--- src/rtl/serial_adder_ctrl.sv ---
// Bit-serial add sequencer driving one external combinational full adder.
// Operands are stepped LSB-first, one bit per clock; the sum is published on a done pulse.
module serial_adder_ctrl #(
    parameter int WIDTH = 8,
    parameter int CNT_W = $clog2(WIDTH + 1)
) (
    input  logic             sys_clk,
    input  logic             sys_rst,
    input  logic             start,
    input  logic [WIDTH-1:0] op_a,
    input  logic [WIDTH-1:0] op_b,
    input  logic             cin,
    output logic             fa_in_1,
    output logic             fa_in_2,
    output logic             fa_cin,
    input  logic             fa_sum,
    input  logic             fa_count,
    output logic             busy,
    output logic             done,
    output logic [WIDTH-1:0] result,
    output logic             cout
);

    typedef enum logic [1:0] {
        IDLE = 2'd0,
        RUN  = 2'd1,
        DONE = 2'd2
    } state_t;

    localparam logic [CNT_W-1:0] CNT_LAST = CNT_W'(WIDTH - 1);

    state_t             state_q;
    logic [WIDTH-1:0]   a_sh_q;
    logic [WIDTH-1:0]   b_sh_q;
    logic [WIDTH-1:0]   sum_sh_q;
    logic [WIDTH-1:0]   sum_d;
    logic               carry_q;
    logic [CNT_W-1:0]   cnt_q;
    logic [WIDTH-1:0]   result_q;
    logic               cout_q;
    logic               busy_q;
    logic               done_q;

    // Partial sum lives in its own shift register so result stays 0 until done.
    always_comb begin
        sum_d            = sum_sh_q >> 1;
        sum_d[WIDTH-1]   = fa_sum;
    end

    // NOTE: sequential state uses non-blocking assignments only, so every
    // register samples the values from before this edge regardless of order.
    always_ff @(posedge sys_clk) begin
        if (sys_rst) begin
            state_q  <= IDLE;
            a_sh_q   <= '0;
            b_sh_q   <= '0;
            sum_sh_q <= '0;
            carry_q  <= 1'b0;
            cnt_q    <= '0;
            result_q <= '0;
            cout_q   <= 1'b0;
            busy_q   <= 1'b0;
            done_q   <= 1'b0;
        end else begin
            case (state_q)
                IDLE: begin
                    done_q <= 1'b0;
                    if (start) begin
                        a_sh_q   <= op_a;
                        b_sh_q   <= op_b;
                        carry_q  <= cin;
                        cnt_q    <= '0;
                        sum_sh_q <= '0;
                        result_q <= '0;
                        busy_q   <= 1'b1;
                        state_q  <= RUN;
                    end
                end
                RUN: begin
                    sum_sh_q <= sum_d;
                    carry_q  <= fa_count;
                    a_sh_q   <= a_sh_q >> 1;
                    b_sh_q   <= b_sh_q >> 1;
                    cnt_q    <= cnt_q + CNT_W'(1);
                    if (cnt_q == CNT_LAST) begin
                        result_q <= sum_d;
                        cout_q   <= fa_count;
                        done_q   <= 1'b1;
                        state_q  <= DONE;
                    end
                end
                DONE: begin
                    done_q  <= 1'b0;
                    busy_q  <= 1'b0;
                    state_q <= IDLE;
                end
                default: begin
                    done_q  <= 1'b0;
                    busy_q  <= 1'b0;
                    state_q <= IDLE;
                end
            endcase
        end
    end

    // Adder inputs are only live while stepping; otherwise held at 0.
    assign fa_in_1 = (state_q == RUN) & a_sh_q[0];
    assign fa_in_2 = (state_q == RUN) & b_sh_q[0];
    assign fa_cin  = (state_q == RUN) & carry_q;

    assign busy   = busy_q;
    assign done   = done_q;
    assign result = result_q;
    assign cout   = cout_q;

endmodule

--- config.mk ---
export PLATFORM = asap7
export DESIGN_NAME = serial_adder_ctrl
export DESIGN_NICKNAME = d
export VERILOG_FILES = /design/src/rtl/serial_adder_ctrl.sv
export SDC_FILE = /design/constraint.sdc
export NUM_CORES = 1
export LEC_CHECK = 0
export ABC_AREA = 1
export CORE_ASPECT_RATIO = 0.9
export CORE_MARGIN = 1.5
export CORE_UTILIZATION = 40
export CORNER = TC
export DETAILED_ROUTE_END_ITERATION = 16
export DONT_BUFFER_PORTS = 1
export GPL_ROUTABILITY_DRIVEN = 0
export SYNTH_ARGS = -nofsm -noshare
export SYNTH_HDL_FRONTEND = slang
export SYNTH_SLANG_ARGS = --single-unit
--- constraint.sdc ---
# times in ps, capacitances in fF
create_clock -name sys_clk -period 640 [get_ports sys_clk]
set_input_delay 64 -clock sys_clk [delete_from_list [all_inputs] [get_ports sys_clk]]
set_output_delay 64 -clock sys_clk [all_outputs]
set_load 5 [all_outputs]
==> results of run 1 <==
## per-stage QoR
step / instance area [um2] / hold WS [ps]
2_1_floorplan: 29.9 / 64.0
3_5_place_dp: 30.5 / 62.5
4_1_cts: 31.2 / 1.69
5_1_grt: 31.2 / 0.957
6_report: 31.2 / 5.98
3_3_place_gp: 30.5 / 62.1
## timing repair
action	CTS	global route
setup endpoints to repair	0	0
endpoints found under the hold margin	3	0
hold buffers	1	0
resized for setup	0	0
## state kept, by name, summed over array words and instances (netlist names)
register and flops:
a_sh_q 8, b_sh_q 8, busy 1, carry_q 1
cnt_q 4, cout 1, done 1, result 8
state_q 2, sum_sh_q 7
## power by group
group | internal (mW) | switching (mW)
logic | 0.00675 | 0.0133
clock network | 0.0130 | 0.0244
registers | 0.0795 | 0.00247
## metal layers
metal | share of wire | GRT usage | wire length (um)
M7 | 0 | 0 | 0
M6 | 0 | 0 | 0
M5 | 0.071 | 0.0215 | 34
M4 | 0.050 | 0.0171 | 24
M3 | 0.47 | 0.0890 | 226
M2 | 0.41 | 0.0924 | 195
## cell families after synthesis
logic type,synth area share
flops,0.400
buf+inv,0.0809
compound gates,0.279
simple gates,0.241
## worst max path at each step
stage | end | slack [ps] | cells after the start
6_report | fa_in_2 | 252 | 2
3_5_place_dp | fa_in_2 | 323 | 2
4_1_cts | fa_in_2 | 255 | 2
2_1_floorplan | fa_cin | 394 | 4
5_1_grt | fa_in_2 | 242 | 2
3_3_place_gp | fa_in_1 | 326 | 2
## worst max-delay path, stage by stage (launching register included)
cell and delay, ps:
DFFHQNx1 82, NAND2x2 101, NOR2x1 69
## Yosys cell counts, types with 2 or more instances
cell type / instances
AND3x1: 3
OA21x2: 5
NAND2x1: 16
BUFx3: 5
BUFx6f: 3
INVx1: 24
OAI21x1: 11
AOI21x1: 36
NOR2x1: 36
NAND3x1: 9
DFFHQNx1: 41
AO21x1: 16
AO22x2: 2
OR2x2: 2
BUFx2: 5
NAND2x2: 2
AO22x1: 5
## layout make-up
class	count	share of cell area
multi-input cells	147	0.499
flip-flops and latches	41	0.384
well taps	58	0.0543
inverters	26	0.0379
clock buffers	7	0.0178
repair buffers	2	0.00515
clock inverters	1	0.00234
==> run_results.csv, run 1 <==
group,metric,value,unit
global_routing,grt_pass1_vias,1697,
clocking,cts_max_level,2,
drt,initialDrtViolationCount,21,
layout,final_common_cell,"DFFHQNx1",
synthesis,synth_top_area_cell,"DFFHQNx1",
setup_path,cp.arrival,324,ps
drt,antenna_left,0,
place,numPortBuffers,0,
place,post-place-cells,273,
floorplan,rows,29,
synthesis,synth_cell_types,23,
setup_path,r2r_start,"state_q[1]$_SDFFE_PP0P_",
floorplan,die_x,12.1,um
setup_path,cp-start-kind,"flip-flop",
run_status,outcome,"finished, final reports clean",
synthesis,synth_ff_type,"DFFHQNx1",
timing,max_freq,2.58,GHz
drt,drc_errors,0,
synthesis,synth_seq_cells,41,
clocking,cts_tree,"built",
global_routing,track_usage,0.0451,
setup_path,worstReg2RegEnd,"result[3]$_SDFFE_PP0P_",
synthesis,synth_top_area_share,0.400,
synthesis,syn_inst,227,
synthesis,postSynthAreaPerCell,0.132,um2
global_routing,grt_pass1_wl,787,um
timing,max_slew.worst_pin.slew,210,ps
synthesis,syn_nets,249,
layout,multi_input_area,15.5,um2
setup_path,r2r_setup_slack,321,ps
layout,areaGrowthSynthToFinish,4.14,%
floorplan,core-area,71.0,um2
clocking,insertion_delay,55,ps
clocking,cts.sinks,41,
layout,diodes,0,
setup_path,crit_fanout,37,
place,dp_slack,323,ps
clocking,clk_pin_slew,39,ps
floorplan,die_h,11.2,um
timing,final_max_slew_viol_count,0,
timing,skew,6.01,ps
layout,final_nets,245,
pwr,power.density,4480,nW/um2
timing,setup_viol,0,
place,dp_hpwl,333,um
synthesis,yosys_warnings,1,
layout,regArea,12.0,um2
synthesis,synth_area,29.9,um2
floorplan,initial_core_util,0.421,
synthesis,yosysSeqAreaShare,0.400,
floorplan,top_level_ports,36,
clocking,cts_buffer_depth,2,
drt,viasPerCell,6.12,
layout,fill_cells,369,
timing,post-route-min-period,388,ps
pwr,total_power,139,uW
pwr,ir_drop,920,uV
layout,fin_util,0.439,
min_path,holdPathEnd,"sum_sh_q[7]$_SDFFE_PP0P_",
layout,layout_common_cells,"41 x DFFHQNx1, 36 x NOR2x1, 36 x AOI21x1",
clocking,root_buffer,"BUFx2",
setup_path,r2r_cells,4,
timing,hold_violations,0,
setup_path,cp-startpoint,"state_q[1]$_SDFFE_PP0P_",
floorplan,dieArea,136,um2
min_path,hp-start,"fa_sum",
drt,wirelength,480,um
timing,setup_slack,252,ps
job,cap_violations,0,
timing,period_share,0.606,
min_path,worstHoldPathType,"primary input to flip-flop",
timing,rsz0062_at_grt,"no",
global_routing,grt_remaining_overflow,0,
setup_path,critPathRequiredTime,576,ps
timing,slew_headroom,0.344,
setup_path,cp-end-kind,"primary output",
clocking,postCtsSetupBuffers,0,
setup_path,crit_type,"flip-flop to primary output",
clocking,numCtsBuffers,5,
drt,vias,1727,
global_routing,grt_max_degree,38,
timing,tns,0,ps
drt,wl_per_cell,1.70,um
layout,final_cells,282,
layout,drive_gt1_frac,0.112,
synthesis,synth.area.top_cells,"DFFHQNx1 40%, AOI21x1 14%, NOR2x1 11%",
drt,dr.pass1.iters,2,
synthesis,synthArstFlopShare,0,
pwr,power.leakage,22.7,nW
min_path,min_path_cells,1,
No activity file was read; power rests on OpenSTA's default activity.
==> run 2: changes to the inputs <==
- clock period: 640 -> 340 ps (I/O delays scaled with it)
==> run 2 against run 1 <==
Effect of this change: core utilization up 4.3 points; final cell count up 15%; global-route usage up 0.35 points; die area unchanged; critical endpoint is now fa_in_1; highest routed layer unchanged; wire length is 7.7% higher.
==> run_results.csv, run 2 (synthesized netlist as in run 1, its figures left out) <==
group,metric,value,unit
layout,final_cells,324,
timing,setup_slack,30.0,ps
job,cap_violations,0,
run_status,outcome,"finished, final reports clean",
drt,dr.pass1.iters,2,
drt,antenna_left,0,
clocking,insertion_delay,55,ps
drt,wl_per_cell,1.60,um
floorplan,top_level_ports,36,
timing,rsz0062_at_grt,"no",
global_routing,grt_max_degree,37,
layout,layout_common_cells,"47 x BUFx2, 41 x DFFHQNx1, 36 x NOR2x1, 36 x AOI21x1, 24 x INVx1",
setup_path,crit_type,"flip-flop to primary output",
drt,viasPerCell,5.90,
floorplan,die_x,12.1,um
timing,hold_violations,0,
layout,diodes,0,
drt,vias,1912,
setup_path,crit_fanout,23,
clocking,postCtsSetupBuffers,0,
floorplan,dieArea,136,um2
clocking,cts_tree,"built",
drt,drc_errors,0,
pwr,power.leakage,25.9,nW
floorplan,initial_core_util,0.421,
min_path,worstHoldPathType,"primary input to flip-flop",
place,dp_slack,73.2,ps
clocking,cts.sinks,41,
place,postPlaceCellArea,30.6,um2
timing,max_slew.worst_pin.slew,182,ps
setup_path,cp.arrival,276,ps
setup_path,worstReg2RegEnd,"sum_sh_q[7]$_SDFFE_PP0P_",
floorplan,rows,29,
clocking,cts_max_level,2,
timing,slew_headroom,0.430,
timing,whs,3.33,ps
timing,post-route-min-period,310,ps
floorplan,die_h,11.2,um
timing,final_max_slew_viol_count,0,
layout,areaGrowthSynthToFinish,14.4,%
setup_path,critPathRequiredTime,306,ps
layout,fill_cells,399,
setup_path,cp-end-kind,"primary output",
place,dp_hpwl,346,um
global_routing,track_usage,0.0486,
floorplan,core-area,71.0,um2
min_path,min_path_cells,3,
pwr,power.density,8070,nW/um2
timing,tns,0,ps
drt,wirelength,517,um
place,post-place-cells,275,
layout,final_common_cell,"BUFx2",
min_path,holdPathEnd,"cout$_SDFFE_PP0P_",
layout,final_design_area_no_fill,34.2,um2
clocking,cts_buffer_depth,2,
global_routing,grt_pass1_wl,855,um
global_routing,grt_pass1_vias,1858,
clocking,post_cts_resized,0,
timing,max_freq,3.23,GHz
clocking,root_buffer,"BUFx2",
drt,initialDrtViolationCount,14,
global_routing,grt_remaining_overflow,0,
layout,drive_gt1_frac,0.252,
timing,setup_viol,0,
layout,final_nets,287,
clocking,clk_pin_slew,38,ps
place,numPortBuffers,0,
min_path,hp-start,"fa_count",
pwr,ir_drop,2140,uV
setup_path,path_cells,"NAND2x2 -> NOR2x1",
setup_path,cp-start-kind,"flip-flop",
timing,skew,5.87,ps
clocking,numCtsBuffers,5,
setup_path,slowest_delay,82,ps
setup_path,r2r_cells,4,
timing,period_share,0.912,
setup_path,r2r_start,"state_q[1]$_SDFFE_PP0P_",
setup_path,slowest_stage,"DFFHQNx1",
setup_path,r2r_setup_slack,53,ps
-- run 2: cell types whose count changed in the layout (fill, tap and decap cells not counted) --
cell    before  now
BUFx4f       1    0
BUFx2        7   47
INVx5        0    1
BUFx3        1    3
-- run 2: timing repair --
item | in CTS | in global routing
endpoints found under the setup margin | 0 | 0
hold buffers | 40 | 1
hold endpoints to repair | 38 | 1
-- run 2: critical path: cells and delay by family (launching register included) --
kind,cells,cell delay (ps)
flops,1,82
simple gates,2,132
-- run 2: worst max path at each step --
stage                             from                       to
2_1_floorplan  state_q[0]$_SDFFE_PP0P_                   fa_cin
3_3_place_gp   state_q[0]$_SDFFE_PP0P_  state_q[0]$_SDFFE_PP0P_
3_5_place_dp   state_q[0]$_SDFFE_PP0P_  state_q[0]$_SDFFE_PP0P_
4_1_cts        state_q[1]$_SDFFE_PP0P_                  fa_in_1
5_1_grt        state_q[1]$_SDFFE_PP0P_                  fa_in_1
6_report       state_q[1]$_SDFFE_PP0P_                  fa_in_1
-- run 2: area by class of cell --
type / count / area, um2 / area share
Tap cell: 58 / 1.69 / 0.0494
Multi-Input combinational cell: 147 / 15.5 / 0.454
Clock inverter: 2 / 0.175 / 0.00511
Sequential cell: 41 / 12.0 / 0.349
Timing Repair Buffer: 44 / 3.25 / 0.0950
Inverter: 26 / 1.18 / 0.0345
Clock buffer: 6 / 0.437 / 0.0128
-- run 2: metal layers --
metal | routed length [um] | GRT usage | vias to the layer above | share of wire
M7 | 0 | 0 | - | 0
M6 | 0 | 0 | 0 | 0
M5 | 27 | 0.0172 | 0 | 0.052
M4 | 23 | 0.0177 | 31 | 0.044
M3 | 247 | 0.0951 | 62 | 0.48
M2 | 218 | 0.106 | 1006 | 0.42
M1 | - | - | 813 | -
-- run 2: per-stage QoR --
| stage | util | power (mW) |
|---|---|---|
| floorplan | - | 0.200 |
| global placement | 0.431 | 0.199 |
| CTS | 0.481 | 0.278 |
| global route | 0.482 | 0.286 |
| detailed placement | 0.431 | 0.199 |
| finish | 0.482 | 0.276 |
-- run 2: where the power goes --
group,switching (mW),total [mW],internal [mW],leakage [nW]
Combinational,0.0312,0.0523,0.0211,16.1
Sequential,0.00470,0.154,0.150,9.13
Clock,0.0486,0.0696,0.0210,0.614
==> run 3: changes to the inputs <==
- clock period: 340 -> 380 ps (I/O delays scaled with it)
==> run 3 against run 2 <==
Effect of this change: final cell count shrank 4.9%; first-iteration DRC count rose by 100%; sequential share of layout area rose by 1.2 points; sequential power fell by 10%; combinational power is 20% lower; wire length shrank 2.3%; total power is 13% lower; highest routed layer unchanged; clock-buffer cell count grew 1; final area shrank 3.4%; critical path type unchanged.
==> run_results.csv, run 3 (synthesized netlist as in run 1, its figures left out) <==
group,metric,value,unit
floorplan,top_level_ports,36,
timing,setup_slack,83.4,ps
place,postPlaceCellArea,30.6,um2
timing,final_max_slew_viol_count,0,
clocking,postCtsSetupBuffers,0,
pwr,ir_drop,1750,uV
setup_path,cp.arrival,259,ps
global_routing,track_usage,0.0470,
floorplan,die_x,12.1,um
setup_path,crit_type,"flip-flop to primary output",
setup_path,cp-start-kind,"flip-flop",
timing,post-route-min-period,297,ps
clocking,cts_tree,"built",
drt,wirelength,505,um
timing,hold_violations,0,
clocking,numCtsBuffers,5,
clocking,root_buffer,"BUFx2",
setup_path,cp-end-kind,"primary output",
drt,wl_m4,26,um
place,dp_slack,124,ps
setup_path,worstSetupPathDepth,2,
timing,setup_viol,0,
setup_path,cp-startpoint,"state_q[1]$_SDFFE_PP0P_",
layout,layout_common_cells,"41 x DFFHQNx1, 36 x NOR2x1, 36 x AOI21x1",
drt,routedLengthm2,209,um
timing,skew,4.31,ps
floorplan,core-area,71.0,um2
floorplan,dieArea,136,um2
setup_path,slowest_stage,"DFFHQNx1",
layout,areaGrowthSynthToFinish,10.6,%
drt,wl_per_cell,1.64,um
timing,rsz0062_at_grt,"no",
layout,final_nets,272,
setup_path,r2r_setup_slack,120,ps
global_routing,grt_pass1_vias,1754,
setup_path,crit_family,"simple AND/OR/NAND/NOR gates",
place,numPortBuffers,0,
timing,max_slew.worst_pin.slew,171,ps
layout,fin_util,0.466,
layout,final_design_area_no_fill,33.1,um2
layout,diodes,0,
layout,fill_cells,376,
setup_path,crit_buf_inv,0,
clocking,cts_buffer_depth,2,
drt,dr.pass1.iters,2,
layout,drive_gt1_frac,0.204,
layout,final_common_cell,"DFFHQNx1",
global_routing,grt_remaining_overflow,0,
layout,regArea,12.0,um2
global_routing,grt_pass1_wl,818,um
setup_path,path_cells,"NAND2x2 -> NOR2x1",
run_status,outcome,"finished, final reports clean",
clocking,post_cts_resized,0,
pwr,power.leakage,24.7,nW
clocking,clk_pin_slew,35,ps
layout,multi_input_area,15.5,um2
timing,period_share,0.781,
setup_path,critPathCapture,"fa_in_2",
place,dp_hpwl,349,um
drt,viasPerCell,6.00,
clocking,cts_max_level,2,
drt,top_layer,"M5",
floorplan,rows,29,
floorplan,die_h,11.2,um
drt,initialDrtViolationCount,28,
setup_path,slowest_delay,81,ps
clocking,insertion_delay,53,ps
setup_path,r2r_cells,4,
drt,antenna_left,0,
drt,drc_errors,0,
global_routing,grt_max_degree,36,
job,cap_violations,0,
min_path,worstHoldPathType,"primary input to flip-flop",
timing,tns,0,ps
drt,vias,1847,
setup_path,critPathRequiredTime,342,ps
pwr,power.density,7250,nW/um2
drt,wl_m3,241,um
setup_path,r2r_start,"state_q[1]$_SDFFE_PP0P_",
timing,slew_headroom,0.464,
setup_path,worstReg2RegEnd,"result[5]$_SDFFE_PP0P_",
clocking,cts.sinks,41,
floorplan,initial_core_util,0.421,
timing,max_freq,3.37,GHz
setup_path,crit_fanout,19,
-- run 3: what timing repair did --
item | CTS | global route
hold endpoints to repair | 37 | 4
endpoints found under the setup margin | 0 | 0
hold buffers | 22 | 4
-- run 3: layout make-up --
class	instances	share of cell area
repair buffers	29	0.0652
well taps	58	0.0511
clock buffers	7	0.0167
inverters	26	0.0357
flip-flops and latches	41	0.361
multi-input cells	147	0.470
-- run 3: worst register-to-register path, delay by kind of cell, from the launching register on --
kind | cells | stage delay (ps)
simple gates | 4 | 177
flops | 1 | 81
-- run 3: per-stage QoR --
step	instances	total power [mW]	hold slack, ps
floorplan	227	0.179	44.6
global placement	275	0.178	36.3
detailed placement	275	0.178	36.7
CTS	304	0.241	0.0913
global route	308	0.247	0.0236
finish	308	0.240	1.75
-- run 3: per-layer routing --
| layer | GRT usage | vias to the layer above |
|---|---|---|
| M6 | 0 | 0 |
| M7 | 0 | - |
| M5 | 0.0172 | 0 |
| M3 | 0.0936 | 66 |
| M1 | - | 782 |
| M2 | 0.101 | 971 |
| M4 | 0.0165 | 28 |
-- run 3: power by group --
| group | total [mW] | switching (mW) | internal, mW | leakage, nW |
|---|---|---|---|---|
| combinational | 0.0418 | 0.0266 | 0.0152 | 15.0 |
| sequential | 0.138 | 0.00419 | 0.134 | 9.13 |
| clock | 0.0599 | 0.0390 | 0.0208 | 0.546 |
| total | 0.240 | 0.0699 | 0.170 | 24.7 |
-- run 3: worst min path at each step --
stage                       start                        to  slack, ps  depth (start not counted)
final                     op_b[5]    b_sh_q[5]$_SDFFE_PP0P_          2                          3
after global routing      op_a[1]    a_sh_q[1]$_SDFFE_PP0P_       0.02                          3
after global placement    sys_rst    b_sh_q[7]$_SDFFE_PP0P_         36                          1
after CTS                  fa_sum  sum_sh_q[7]$_SDFFE_PP0P_       0.09                          2
after detailed placement  sys_rst    b_sh_q[7]$_SDFFE_PP0P_         37                          1
after floorplan            fa_sum  sum_sh_q[7]$_SDFFE_PP0P_         45                          1
